## config.mk

```make
export PLATFORM = asap7
export DESIGN_NAME = load_use_stall_unit_flat
export DESIGN_NICKNAME = d
export VERILOG_FILES = /design/src/rtl/load_use_stall_unit_pkg.sv /design/src/rtl/load_use_stall_unit_if.sv /design/src/rtl/load_use_stall_unit_sat_counter.sv /design/src/rtl/load_use_stall_unit.sv /design/src/flat_wrapper.sv
export SDC_FILE = /design/constraint.sdc
export NUM_CORES = 1
export LEC_CHECK = 0
export BUFFER_PORTS_ARGS = -buffer_cell BUFx4_ASAP7_75t_R
export CELL_PAD_IN_SITES_DETAIL_PLACEMENT = 2
export CELL_PAD_IN_SITES_GLOBAL_PLACEMENT = 2
export CORE_ASPECT_RATIO = 0.5
export CORE_MARGIN = 1
export CORE_UTILIZATION = 38
export CORNER = BC
export CTS_BUF_LIST = BUFx8_ASAP7_75t_R
export DETAILED_ROUTE_END_ITERATION = 10
export PLACE_DENSITY_LB_ADDON = 0.1
export SETUP_SLACK_MARGIN = 20.0
export SYNTH_ARGS = -nofsm -noshare
export SYNTH_HDL_FRONTEND = slang
export SYNTH_SLANG_ARGS = --single-unit
```

## constraint.sdc

```tcl
# times in ps, capacitances in fF
create_clock -name clock -period 350 [get_ports clock]
set_input_delay 35 -clock clock [delete_from_list [all_inputs] [get_ports clock]]
set_output_delay 35 -clock clock [all_outputs]
set_load 2 [all_outputs]
```

## src/rtl/load_use_stall_unit_pkg.sv

```systemverilog
// Shared MIPS definitions: opcodes, hazard-unit state encoding and operand-use decode.
package mips_defs;

    localparam logic [5:0] OP_RTYPE = 6'h00;
    localparam logic [5:0] OP_BEQ   = 6'h04;
    localparam logic [5:0] OP_BNE   = 6'h05;
    localparam logic [5:0] OP_LW    = 6'h23;
    localparam logic [5:0] OP_SW    = 6'h2B;

    typedef enum logic [1:0] {
        StRun   = 2'd0,
        StStall = 2'd1,
        StHold  = 2'd2
    } state_e;

    // SW is left out on purpose: its store data is forwarded in MEM, only its rs matters.
    function automatic logic uses_rt(input logic [5:0] op);
        return (op == OP_RTYPE) || (op == OP_BEQ) || (op == OP_BNE);
    endfunction

endpackage

```

## src/rtl/load_use_stall_unit_if.sv

```systemverilog
// Pipeline-register view and control outputs of the load-use stall unit.
interface load_use_stall_unit_if #(
    parameter int unsigned CNT_W = 16
);
    logic [5:0]       ifid_op;
    logic [4:0]       ifid_rs;
    logic [4:0]       ifid_rt;
    logic [5:0]       idex_op;
    logic [4:0]       idex_rt;
    logic [5:0]       exmem_op;
    logic [4:0]       exmem_rd;
    logic             mem_ready;
    logic             pc_write;
    logic             ifid_write;
    logic             idex_flush;
    logic             pipe_hold;
    logic [CNT_W-1:0] stall_cycles;
    logic [CNT_W-1:0] hold_cycles;
    logic             mem_timeout;

    // Pipeline side: supplies stage contents, consumes the stall/hold controls.
    modport master (
        output ifid_op, ifid_rs, ifid_rt, idex_op, idex_rt, exmem_op, exmem_rd, mem_ready,
        input  pc_write, ifid_write, idex_flush, pipe_hold, stall_cycles, hold_cycles,
               mem_timeout
    );

    // Hazard unit side.
    modport slave (
        input  ifid_op, ifid_rs, ifid_rt, idex_op, idex_rt, exmem_op, exmem_rd, mem_ready,
        output pc_write, ifid_write, idex_flush, pipe_hold, stall_cycles, hold_cycles,
               mem_timeout
    );

endinterface

```

## src/rtl/load_use_stall_unit_sat_counter.sv

```systemverilog
// Saturating up-counter with synchronous clear; clear wins over increment.
module sat_counter #(
    parameter int unsigned   W   = 16,
    parameter logic [W-1:0]  MAX = {W{1'b1}}
) (
    input  logic         clk_i,
    input  logic         rst_ni,
    input  logic         inc_i,
    input  logic         clr_i,
    output logic [W-1:0] cnt_o
);

    logic [W-1:0] cnt_q, cnt_d;

    // Next count: clear, hold at MAX, or increment.
    always_comb begin
        cnt_d = cnt_q;
        if (clr_i) begin
            cnt_d = '0;
        end else if (inc_i && (cnt_q != MAX)) begin
            cnt_d = cnt_q + 1'b1;
        end
    end

    // Count register.
    always_ff @(posedge clk_i or negedge rst_ni) begin
        if (!rst_ni) begin
            cnt_q <= '0;
        end else begin
            cnt_q <= cnt_d;
        end
    end

    assign cnt_o = cnt_q;

endmodule

```

## src/rtl/load_use_stall_unit.sv

```systemverilog
// Load-use / memory-busy hazard controller beside the ID stage. Outputs are Mealy on
// the live pipeline-register contents; a memory hold overrides a load-use bubble.
module load_use_stall_unit
    import mips_defs::*;
#(
    parameter int unsigned CNT_W   = 16,
    parameter int unsigned TIMEOUT = 64
) (
    input  logic                  clock,
    input  logic                  reset_n,
    load_use_stall_unit_if.slave  bus
);

    localparam int unsigned     TmrW   = $clog2(TIMEOUT + 1);
    localparam logic [TmrW-1:0] TmrMax = TmrW'(TIMEOUT);

    state_e           state_q, state_d;
    logic             live_q;
    logic             tmo_q;
    logic             lu_ex, lu_br, is_br, mem_busy;
    logic             out_en, hold_act, stall_act;
    logic [TmrW-1:0]  timer;
    logic [CNT_W-1:0] stall_cnt, hold_cnt;

    // Hazard detection on the current stage contents; register 0 never hazards.
    always_comb begin
        is_br    = (bus.ifid_op == OP_BEQ) || (bus.ifid_op == OP_BNE);
        lu_ex    = (bus.idex_op == OP_LW) && (bus.idex_rt != 5'd0) &&
                   ((bus.idex_rt == bus.ifid_rs) ||
                    (uses_rt(bus.ifid_op) && (bus.idex_rt == bus.ifid_rt)));
        lu_br    = is_br && (bus.exmem_op == OP_LW) && (bus.exmem_rd != 5'd0) &&
                   ((bus.exmem_rd == bus.ifid_rs) || (bus.exmem_rd == bus.ifid_rt));
        mem_busy = ((bus.exmem_op == OP_LW) || (bus.exmem_op == OP_SW)) && !bus.mem_ready;
    end

    // RUN outputs are forced while in reset and until the first clock edge after it.
    assign out_en    = reset_n && live_q;
    assign hold_act  = out_en && mem_busy;
    assign stall_act = out_en && !mem_busy && (lu_ex || lu_br);

    // Mealy control outputs with hold taking priority over a bubble.
    always_comb begin
        bus.pc_write   = !(hold_act || stall_act);
        bus.ifid_write = !(hold_act || stall_act);
        bus.idex_flush = stall_act;
        bus.pipe_hold  = hold_act;
    end

    // Next state: HOLD releases to RUN; RUN and STALL re-evaluate the priority rule.
    always_comb begin
        state_d = StRun;
        unique case (state_q)
            StHold: state_d = hold_act ? StHold : StRun;
            default: begin
                if (hold_act) begin
                    state_d = StHold;
                end else if (stall_act) begin
                    state_d = StStall;
                end else begin
                    state_d = StRun;
                end
            end
        endcase
    end

    // FSM state and post-reset enable.
    always_ff @(posedge clock or negedge reset_n) begin
        if (!reset_n) begin
            state_q <= StRun;
            live_q  <= 1'b0;
        end else begin
            state_q <= state_d;
            live_q  <= 1'b1;
        end
    end

    // Sticky timeout: set on the edge that brings the hold timer to TIMEOUT.
    always_ff @(posedge clock or negedge reset_n) begin
        if (!reset_n) begin
            tmo_q <= 1'b0;
        end else if (hold_act && (timer >= TmrMax - 1'b1)) begin
            tmo_q <= 1'b1;
        end
    end

    sat_counter #(
        .W   (CNT_W)
    ) u_stall_cnt (
        .clk_i  (clock),
        .rst_ni (reset_n),
        .inc_i  (stall_act),
        .clr_i  (1'b0),
        .cnt_o  (stall_cnt)
    );

    sat_counter #(
        .W   (CNT_W)
    ) u_hold_cnt (
        .clk_i  (clock),
        .rst_ni (reset_n),
        .inc_i  (hold_act),
        .clr_i  (1'b0),
        .cnt_o  (hold_cnt)
    );

    // Consecutive-hold timer; any non-hold cycle restarts it.
    sat_counter #(
        .W   (TmrW),
        .MAX (TmrMax)
    ) u_hold_timer (
        .clk_i  (clock),
        .rst_ni (reset_n),
        .inc_i  (hold_act),
        .clr_i  (!hold_act),
        .cnt_o  (timer)
    );

    assign bus.stall_cycles = stall_cnt;
    assign bus.hold_cycles  = hold_cnt;
    assign bus.mem_timeout  = tmo_q;

endmodule

```

## src/flat_wrapper.sv

```systemverilog
// flat-port wrapper written by rule: the top's interface ports become plain ports
module load_use_stall_unit_flat import mips_defs::*;
#(
    parameter int unsigned CNT_W   = 16,
    parameter int unsigned TIMEOUT = 64
)
  (clock, reset_n, bus_ifid_op, bus_ifid_rs, bus_ifid_rt, bus_idex_op, bus_idex_rt, bus_exmem_op, bus_exmem_rd, bus_mem_ready, bus_pc_write, bus_ifid_write, bus_idex_flush, bus_pipe_hold, bus_stall_cycles, bus_hold_cycles, bus_mem_timeout);
  load_use_stall_unit_if #(.CNT_W(CNT_W)) bus_i ();
  input  logic clock;
  input  logic reset_n;
  input wire logic [$bits(bus_i.ifid_op)-1:0] bus_ifid_op;
  input wire logic [$bits(bus_i.ifid_rs)-1:0] bus_ifid_rs;
  input wire logic [$bits(bus_i.ifid_rt)-1:0] bus_ifid_rt;
  input wire logic [$bits(bus_i.idex_op)-1:0] bus_idex_op;
  input wire logic [$bits(bus_i.idex_rt)-1:0] bus_idex_rt;
  input wire logic [$bits(bus_i.exmem_op)-1:0] bus_exmem_op;
  input wire logic [$bits(bus_i.exmem_rd)-1:0] bus_exmem_rd;
  input wire logic [$bits(bus_i.mem_ready)-1:0] bus_mem_ready;
  output wire logic [$bits(bus_i.pc_write)-1:0] bus_pc_write;
  output wire logic [$bits(bus_i.ifid_write)-1:0] bus_ifid_write;
  output wire logic [$bits(bus_i.idex_flush)-1:0] bus_idex_flush;
  output wire logic [$bits(bus_i.pipe_hold)-1:0] bus_pipe_hold;
  output wire logic [$bits(bus_i.stall_cycles)-1:0] bus_stall_cycles;
  output wire logic [$bits(bus_i.hold_cycles)-1:0] bus_hold_cycles;
  output wire logic [$bits(bus_i.mem_timeout)-1:0] bus_mem_timeout;
  assign bus_i.ifid_op = bus_ifid_op;
  assign bus_i.ifid_rs = bus_ifid_rs;
  assign bus_i.ifid_rt = bus_ifid_rt;
  assign bus_i.idex_op = bus_idex_op;
  assign bus_i.idex_rt = bus_idex_rt;
  assign bus_i.exmem_op = bus_exmem_op;
  assign bus_i.exmem_rd = bus_exmem_rd;
  assign bus_i.mem_ready = bus_mem_ready;
  assign bus_pc_write = bus_i.pc_write;
  assign bus_ifid_write = bus_i.ifid_write;
  assign bus_idex_flush = bus_i.idex_flush;
  assign bus_pipe_hold = bus_i.pipe_hold;
  assign bus_stall_cycles = bus_i.stall_cycles;
  assign bus_hold_cycles = bus_i.hold_cycles;
  assign bus_mem_timeout = bus_i.mem_timeout;
  load_use_stall_unit #(.CNT_W(CNT_W), .TIMEOUT(TIMEOUT)) u_core (.clock(clock), .reset_n(reset_n), .bus(bus_i));
endmodule
```

==> flow_metrics.env, run 1 <==
export IMPL_status="finished clean"
export IMPL_globalplace_congestion=0.548
export IMPL_rsz0062_at_grt="false"
export IMPL_timing_rr_end="u_core.u_stall_cnt.cnt_o[12]$_DFFE_PN0P_"
export IMPL_start_util_pct=38.9
export IMPL_die_x_um=15.7
export IMPL_instances_no_fill=419
export IMPL_firstDrtPassIters=4
export IMPL_worst_pin_slew_ps=81.8
export IMPL_wl_m3_um=397
export IMPL_io_pins=78
export IMPL_dp_cells=411
export IMPL_cts_buffers=5
export IMPL_cp_start_kind="input pin"
export IMPL_worstSetupEndpointType="primary output"
export IMPL_antenna_cells=0
export IMPL_worstPathArrival_ps=208
export IMPL_finalHoldViolCount=0
export IMPL_yosys_area_top_type="DFFASRHQNx1"
export IMPL_final_util_pct=51.9
export IMPL_yosys_area_top_type_share_pct=43.4
export IMPL_ant_nets=0
export IMPL_clock_sinks=41
export IMPL_drtIter0Drc=19
export IMPL_pwr_density_cell_nw_per_um2=6870
export IMPL_drive_gt1_share_pct=37.4
export IMPL_cap_violations=0
export IMPL_final_cell_mix="77 x BUFx4, 47 x INVx1, 42 x TIEHIx1"
export IMPL_crit_start="reset_n"
export IMPL_wl_m2_um=279
export IMPL_grt_pass1_vias=2708
export IMPL_hold_class="in2async"
export IMPL_top_layer_used="M5"
export IMPL_m4WireLength_um=82
export IMPL_rows=25
export IMPL_final_nets=409
export IMPL_grt_max_degree=43
export IMPL_clock_skew_ps=2.32
export IMPL_finalMaxSlewViolations=0
export IMPL_period_needed_ps=243
export IMPL_max_slew_margin_rel_pct=74.4
export IMPL_synth_area_um2=35.9
export IMPL_ys_types=27
export IMPL_die_area_um2=140
export IMPL_track_usage_pct=7.15
export IMPL_holdWs_ps=9.71
export IMPL_endpoint="bus_pipe_hold"
export IMPL_overflow=0
export IMPL_period_share_pct=69.5
export IMPL_critPathMaxFanout=42
export IMPL_clk_path_buf_depth=2
export IMPL_ff2ff_path_depth=6
export IMPL_clk_pin_slew_ps=13
export IMPL_critPathKind="in2out"
export IMPL_max_freq_mhz=4110
export IMPL_wire_per_inst_um=1.88
export IMPL_vias=2550
export IMPL_tritoncts="done"
export IMPL_htree_levels=2
export IMPL_tns_ps=0
export IMPL_finalSetupViolations=0
export IMPL_cts_resized=0
export IMPL_avgViaCountPerCell=6.09
export IMPL_syn_inst=246
export IMPL_synth_seq_cells=41
export IMPL_ys_warn_count=1
export IMPL_clk_latency_ps=37
export IMPL_rrSetupSlack_ps=130
export IMPL_drt_total_wl_um=787
export IMPL_grt_pass1_wl_um=1280
export IMPL_cp_data_required_time_ps=315
export IMPL_io_buffers=77
export IMPL_leakage_nw=30.6
export IMPL_timing_rr_start="u_core.u_stall_cnt.cnt_o[4]$_DFFE_PN0P_"
export IMPL_hpwl_um=654
export IMPL_clockRootBuffer="BUFx8"
export IMPL_final_common_cell="BUFx4"
export IMPL_cts_setup_buffers=0
export IMPL_syn_avg_cell_area_um2=0.146
export IMPL_ir_worst_vdd_mv=3.29
export IMPL_die_height_um=8.87
export IMPL_area_delta_synth_final_pct=33.5
export IMPL_cts_hold_fix_buffers=0
export IMPL_synthTopCellsByArea="DFFASRHQNx1 43%, XOR2x2 8.5%, XNOR2x2 7.6%"
export IMPL_coreArea_um2=92.2
export IMPL_synth_seq_area_share_pct=43.4
export IMPL_drc=0
[power by group]
group          internal [mW]  switching, mW  leakage (nW)
Sequential             0.126        0.00224          4.69
Combinational         0.0328         0.0229          24.9
Clock                 0.0808         0.0642          1.03
[critical path: stages]
cell and delay, ps:
BUFx4 38, INVx1 19, OR3x1 40, INVx1 34, BUFx4 29
[flip-flops by register name, indices dropped and copies added (netlist names)]
signal                     count
u_core.bus.mem_timeout         1
u_core.live_q                  1
u_core.u_hold_cnt.cnt_o       16
u_core.u_hold_timer.cnt_o      7
u_core.u_stall_cnt.cnt_o      16
[metrics by stage]
stage / power [mW] / instance area, um2 / setup WS (ps)
finish: 0.329 / 47.9 / 107
global route: 0.337 / 47.9 / 97.1
CTS: 0.331 / 47.9 / 109
detailed placement: 0.187 / 46.6 / 110
global placement: 0.186 / 46.6 / 115
floorplan: 0.159 / 37.6 / 121
[layout make-up]
| cell class | instances | area, um2 |
|---|---|---|
| clock inverters | 2 | 0.160 |
| multi-input cells | 153 | 17.8 |
| well taps | 50 | 1.46 |
| flip-flops and latches | 41 | 15.5 |
| tie cells | 42 | 1.84 |
| clock buffers | 6 | 1.05 |
| fillers | 648 | 44.4 |
| repair buffers | 78 | 7.95 |
| inverters | 47 | 2.06 |
[synthesized netlist by cell type (all sizes together)]
master     count
NOR3           1
AND4           6
OR3           18
OR2            7
OR5            9
TIEHI          1
OR4            9
OA21           1
OA31           1
OAI21          3
AOI21          6
XOR2          19
NOR2          11
DFFASRHQN     41
BUF            4
XNOR2         25
AO21           2
NAND2         10
OAI22          1
INV           47
AND2           6
AND5           2
AND3          16
[per-layer routing]
layer  track usage (%)  vias up
M2                13.5     1387
M1                   -      990
M5                1.75        0
M4                3.93       33
M6                   0        0
M7                   0        -
M3                15.5      140
[cell families (layout without fill, tap and decap cells)]
family	count (synthesis)	count (layout)	share of synthesized area, %
simple gates	95	95	24.9
flops	41	41	43.4
compound gates	14	14	4.72
other cells	1	42	0.122
xor+xnor	44	44	20.0
buf+inv	51	133	6.87
[worst min-delay path by stage]
stage | startpoint | end | slack (ps) | cells past startpoint
detailed placement | u_core.u_hold_cnt.cnt_o[15]$_DFFE_PN0P_ | u_core.u_hold_cnt.cnt_o[15]$_DFFE_PN0P_ | 40 | 1
global placement | u_core.u_hold_cnt.cnt_o[15]$_DFFE_PN0P_ | u_core.u_hold_cnt.cnt_o[15]$_DFFE_PN0P_ | 39 | 1
CTS | reset_n | u_core.u_hold_cnt.cnt_o[5]$_DFFE_PN0P_ | 12 | 1
global route | reset_n | u_core.u_hold_cnt.cnt_o[5]$_DFFE_PN0P_ | 9 | 1
floorplan | reset_n | u_core.bus.mem_timeout$_DFFE_PN0P_ | 18 | 0
finish | reset_n | u_core.u_hold_cnt.cnt_o[5]$_DFFE_PN0P_ | 10 | 1
No activity file was read; power rests on OpenSTA's default activity.
==> run 2: changes to the inputs <==
--- a/config.mk
+++ b/config.mk
@@ -10,7 +10,7 @@
 export CELL_PAD_IN_SITES_GLOBAL_PLACEMENT = 2
 export CORE_ASPECT_RATIO = 0.5
 export CORE_MARGIN = 1
-export CORE_UTILIZATION = 38
+export CORE_UTILIZATION = 35
 export CORNER = BC
 export CTS_BUF_LIST = BUFx8_ASAP7_75t_R
 export DETAILED_ROUTE_END_ITERATION = 10
==> constraint.sdc (replaced) <==
# times in ps, capacitances in fF
create_clock -name clock -period 240 [get_ports clock]
set_input_delay 24 -clock clock [delete_from_list [all_inputs] [get_ports clock]]
set_output_delay 24 -clock clock [all_outputs]
set_load 2 [all_outputs]
==> flow_metrics.env, run 2 (synthesis gave the netlist of run 1 again) <==
export IMPL_status="finished clean"
export IMPL_vias=2623
export IMPL_die_area_um2=149
export IMPL_cp_data_required_time_ps=262
export IMPL_antenna_cells=0
export IMPL_overflow=0
export IMPL_final_util_pct=48.5
export IMPL_track_usage_pct=7.02
export IMPL_io_pins=78
export IMPL_io_buffers=77
export IMPL_rows=26
export IMPL_worstSetupEndpointType="flip-flop"
export IMPL_wire_per_inst_um=1.94
export IMPL_timing_rr_start="u_core.u_stall_cnt.cnt_o[3]$_DFFE_PN0P_"
export IMPL_grt_pass1_wl_um=1350
export IMPL_clock_skew_ps=2.31
export IMPL_worstPathArrival_ps=237
export IMPL_grt_max_degree=42
export IMPL_max_slew_margin_rel_pct=68.0
export IMPL_power_frac_comb_pct=18.0
export IMPL_fin_area_um2=48.6
export IMPL_area_delta_synth_final_pct=35.5
export IMPL_globalplace_congestion=0.552
export IMPL_fill_cells=644
export IMPL_pwr_density_cell_nw_per_um2=9670
export IMPL_tns_ps=0
export IMPL_finalHoldViolCount=0
export IMPL_clk_path_buf_depth=2
export IMPL_timing_rr_end="u_core.u_stall_cnt.cnt_o[12]$_DFFE_PN0P_"
export IMPL_clk_latency_ps=36
export IMPL_clockRootBuffer="BUFx8"
export IMPL_cp_start_kind="flip-flop"
export IMPL_ff2ff_path_depth=6
export IMPL_die_height_um=9.16
export IMPL_rsz0062_at_grt="false"
export IMPL_period_needed_ps=214
export IMPL_leakage_nw=31.5
export IMPL_drtIter0Drc=43
export IMPL_grt_pass1_vias=2788
export IMPL_internal_power_mw=0.347
export IMPL_htree_levels=2
export IMPL_crit_start="u_core.u_stall_cnt.cnt_o[3]$_DFFE_PN0P_"
export IMPL_p_seq_share_pct=39.6
export IMPL_start_util_pct=35.8
export IMPL_max_freq_mhz=4670
export IMPL_tritoncts="done"
export IMPL_place_area_um2=47.2
export IMPL_cts_hold_fix_buffers=0
export IMPL_clk_pin_slew_ps=13
export IMPL_period_share_pct=89.3
export IMPL_avgViaCountPerCell=6.13
export IMPL_coreArea_um2=100
export IMPL_worst_pin_slew_ps=102
export IMPL_cts_buffers=5
export IMPL_critPathMaxFanout=5
export IMPL_final_common_cell="BUFx4"
export IMPL_drive_gt1_share_pct=38.8
export IMPL_finalSetupViolations=0
export IMPL_critPathKind="reg2reg"
export IMPL_final_cell_mix="77 x BUFx4, 47 x INVx1, 42 x TIEHIx1"
export IMPL_endpoint="u_core.u_stall_cnt.cnt_o[12]$_DFFE_PN0P_"
export IMPL_ant_nets=0
export IMPL_ir_worst_vdd_mv=3.33
export IMPL_drt_total_wl_um=831
export IMPL_firstDrtPassIters=2
export IMPL_cap_violations=0
export IMPL_hpwl_um=700
export IMPL_die_x_um=16.3
export IMPL_rrSetupSlack_ps=26
export IMPL_clock_sinks=41
export IMPL_switching_share_pct=26.0
export IMPL_finalMaxSlewViolations=0
export IMPL_power_switching_mw=0.122
export IMPL_hold_class="in2async"
export IMPL_final_nets=417
export IMPL_p_clk_share_pct=42.4
export IMPL_drc=0
-- run 2: changes by cell type in the layout (fill, tap and decap cells not counted), sizes merged --
cell  previous run  this run
BUF             84        92
INV             49        48
-- run 2: critical path: stages (launching register included) --
cell and delay (ps):
DFFASRHQNx1 50, OR4x2 41, NOR2x1 15, AND3x1 26, AND5x1 31, AND2x2 19, XNOR2x1 16
-- run 2: per-layer routing --
metal / wire, um / GRT usage, % / share of wire, % / up-vias
M1: - / - / - / 1004
M3: 425 / 14.8 / 51 / 119
M2: 300 / 13.5 / 36 / 1458
M5: 33 / 2.15 / 4.0 / 0
M7: 0 / 0 / 0 / -
M4: 72 / 3.60 / 8.7 / 42
M6: 0 / 0 / 0 / 0
-- run 2: what timing repair did --
| action | in CTS | in global routing |
|---|---|---|
| setup buffers | 1 | 2 |
| pin swaps | 1 | 0 |
| gates cloned | 0 | 0 |
| gates resized for setup | 0 | 2 |
| setup endpoints to repair | 2 | 5 |
-- run 2: worst min-delay path by stage --
stage	cells past startpoint	from	endpoint
after global routing	2	reset_n	u_core.u_hold_timer.cnt_o[5]$_DFFE_PN0P_
final	2	reset_n	u_core.bus.mem_timeout$_DFFE_PN0P_
after CTS	2	reset_n	u_core.bus.mem_timeout$_DFFE_PN0P_
after floorplan	0	reset_n	u_core.bus.mem_timeout$_DFFE_PN0P_
after detailed placement	1	u_core.u_stall_cnt.cnt_o[15]$_DFFE_PN0P_	u_core.u_stall_cnt.cnt_o[15]$_DFFE_PN0P_
after global placement	1	u_core.u_stall_cnt.cnt_o[15]$_DFFE_PN0P_	u_core.u_stall_cnt.cnt_o[15]$_DFFE_PN0P_
-- run 2: power groups by stage --
stage / clock (mW) / combinational (mW) / sequential [mW]
6_report: 0.199 / 0.0845 / 0.186
5_1_grt: 0.209 / 0.0885 / 0.186
4_1_cts: 0.203 / 0.0848 / 0.186
3_5_place_dp: 0 / 0.0846 / 0.191
3_3_place_gp: 0 / 0.0833 / 0.190
2_1_floorplan: 0 / 0.0412 / 0.191
-- run 2: metrics by stage --
step | power (mW) | hold slack (ps) | setup slack, ps | std cells
finish | 0.470 | 17.8 | 25.7 | 428
global route | 0.484 | 20.5 | 20.9 | 428
CTS | 0.475 | 20.0 | 22.9 | 426
detailed placement | 0.275 | 40.1 | 16.1 | 418
global placement | 0.274 | 39.6 | 18.0 | 418
floorplan | 0.232 | 7.10 | 33.1 | 287
-- run 2: cell type report --
type	count	area (um2)	share of cell area, %
multi-input combinational	153	17.8	36.7
sequential	41	15.5	32.0
timing repair buffer	86	8.70	17.9
inverter	47	2.07	4.26
tie	42	1.84	3.78
tap	52	1.52	3.12
clock buffer	6	1.05	2.16
clock inverter	1	0.0437	0.0900
==> run 3: changes to the inputs <==
--- a/config.mk
+++ b/config.mk
@@ -15,6 +15,7 @@
 export CTS_BUF_LIST = BUFx8_ASAP7_75t_R
 export DETAILED_ROUTE_END_ITERATION = 10
 export PLACE_DENSITY_LB_ADDON = 0.1
+export RECOVER_POWER = 100
 export SETUP_SLACK_MARGIN = 20.0
 export SYNTH_ARGS = -nofsm -noshare
 export SYNTH_HDL_FRONTEND = slang
==> flow_metrics.env, run 3 (synthesis gave the netlist of run 1 again) <==
export IMPL_status="finished clean"
export IMPL_die_area_um2=149
export IMPL_hpwl_um=700
export IMPL_internal_power_mw=0.347
export IMPL_final_nets=417
export IMPL_critPathMaxFanout=5
export IMPL_io_pins=78
export IMPL_cp_start_kind="flip-flop"
export IMPL_finalSetupViolations=0
export IMPL_firstDrtPassIters=2
export IMPL_start_util_pct=35.8
export IMPL_critPathKind="reg2reg"
export IMPL_final_common_cell="BUFx4"
export IMPL_max_freq_mhz=4570
export IMPL_drc=0
export IMPL_pre_cts_slack_ps=16.1
export IMPL_avgViaCountPerCell=6.13
export IMPL_setup_slack_ps=21.2
export IMPL_track_usage_pct=7.02
export IMPL_tns_ps=0
export IMPL_cts_buffers=5
export IMPL_hold_class="in2async"
export IMPL_clock_skew_ps=2.31
export IMPL_rsz0062_at_grt="false"
export IMPL_drtIter0Drc=44
export IMPL_power_switching_mw=0.122
export IMPL_drt_total_wl_um=831
export IMPL_timing_rr_start="u_core.u_hold_cnt.cnt_o[4]$_DFFE_PN0P_"
export IMPL_io_buffers=77
export IMPL_htree_levels=2
export IMPL_coreArea_um2=100
export IMPL_period_needed_ps=219
export IMPL_overflow=0
export IMPL_worst_pin_slew_ps=142
export IMPL_rows=26
export IMPL_clk_latency_ps=36
export IMPL_area_delta_synth_final_pct=35.1
export IMPL_grt_pass1_vias=2788
export IMPL_p_clk_share_pct=42.4
export IMPL_cp_data_required_time_ps=262
export IMPL_globalplace_congestion=0.552
export IMPL_vias=2623
export IMPL_clk_pin_slew_ps=12
export IMPL_pwr_density_cell_nw_per_um2=9690
export IMPL_die_x_um=16.3
export IMPL_finalMaxSlewViolations=0
export IMPL_period_share_pct=91.2
export IMPL_clockRootBuffer="BUFx8"
export IMPL_antenna_cells=0
export IMPL_grt_pass1_wl_um=1350
export IMPL_finalHoldViolCount=0
export IMPL_power_frac_comb_pct=17.9
export IMPL_wire_per_inst_um=1.94
export IMPL_max_slew_margin_rel_pct=55.5
export IMPL_final_cell_mix="77 x BUFx4, 48 x INVx1, 42 x TIEHIx1"
export IMPL_switching_share_pct=26.0
export IMPL_p_seq_share_pct=39.7
export IMPL_tritoncts="done"
export IMPL_leakage_nw=31.1
export IMPL_crit_start="u_core.u_hold_cnt.cnt_o[4]$_DFFE_PN0P_"
export IMPL_clk_path_buf_depth=2
export IMPL_worstSetupEndpointType="flip-flop"
export IMPL_clock_sinks=41
export IMPL_ant_nets=0
export IMPL_die_height_um=9.16
export IMPL_worstPathArrival_ps=241
export IMPL_ir_worst_vdd_mv=3.33
export IMPL_grt_max_degree=42
export IMPL_cap_violations=0
export IMPL_drive_gt1_share_pct=38.0
[run 3: cell count changes in the layout (fill, tap and decap cells not counted)]
cell / delta
BUFx2: +7
BUFx3: -7
INVx1: +1
INVx2: -1
OR3x1: +1
OR3x2: -1
OR4x1: +1
OR4x2: -1
[run 3: path summary, 6_finish.rpt]
check	endpoint	slack (ps)	cells after the start
worst max-delay path	u_core.u_hold_cnt.cnt_o[11]$_DFFE_PN0P_	21	6
worst min-delay path	u_core.bus.mem_timeout$_DFFE_PN0P_	32	2
worst max register to register	u_core.u_hold_cnt.cnt_o[11]$_DFFE_PN0P_	21	6
worst min register to register	u_core.u_hold_cnt.cnt_o[15]$_DFFE_PN0P_	41	1
max in group asynchronous	u_core.u_stall_cnt.cnt_o[8]$_DFFE_PN0P_	179	2
min in group clock	u_core.u_stall_cnt.cnt_o[15]$_DFFE_PN0P_	35	5
[run 3: cell type report]
cell class                 count  area (um2)
tap                           52        1.52
multi-input combinational    153        17.8
clock inverter                 1      0.0437
tie                           42        1.84
fill                         642        51.6
timing repair buffer          86        8.60
clock buffer                   6        1.05
sequential                    41        15.5
inverter                      47        2.06
[run 3: routing by layer]
layer | vias up | part of all wire, % | GRT usage (%) | wire, um
M3 | 119 | 51 | 14.8 | 425
M1 | 1004 | - | - | -
M7 | - | 0 | 0 | 0
M6 | 0 | 0 | 0 | 0
M5 | 0 | 4.0 | 2.15 | 33
M4 | 42 | 8.7 | 3.60 | 72
M2 | 1458 | 36 | 13.5 | 299
[run 3: repair_timing]
action	4_1_cts	5_1_grt
pin swaps	1	0
hold buffers	0	0
gates resized for setup	0	2
endpoints found under the setup margin	2	5
setup buffers	1	2
[run 3: through the flow]
| stage | power, mW | hold WS [ps] | util [%] | cells | cell area, um2 |
|---|---|---|---|---|---|
| final | 0.469 | 31.9 | 48.4 | 428 | 48.4 |
| after global routing | 0.483 | 35.7 | 48.4 | 428 | 48.4 |
| after CTS | 0.475 | 20.0 | 48.3 | 426 | 48.4 |
| after detailed placement | 0.275 | 40.1 | 47.2 | 418 | 47.2 |
| after global placement | 0.274 | 39.6 | 47.2 | 418 | 47.2 |
| after floorplan | 0.232 | 7.10 | - | 287 | 37.6 |
[run 3: power by group through the flow]
stage / Sequential [mW] / Clock, mW / Combinational [mW]
after floorplan: 0.191 / 0 / 0.0412
after global placement: 0.190 / 0 / 0.0833
after detailed placement: 0.191 / 0 / 0.0846
after CTS: 0.186 / 0.203 / 0.0848
after global routing: 0.186 / 0.209 / 0.0880
final: 0.186 / 0.199 / 0.0840
[run 3: critical path: stages (launching register included)]
cell	delay, ps
DFFASRHQNx1	46
OR3x1	28
OR5x1	42
NOR3x1	21
OR3x1	28
OR3x1	22
XNOR2x1	16
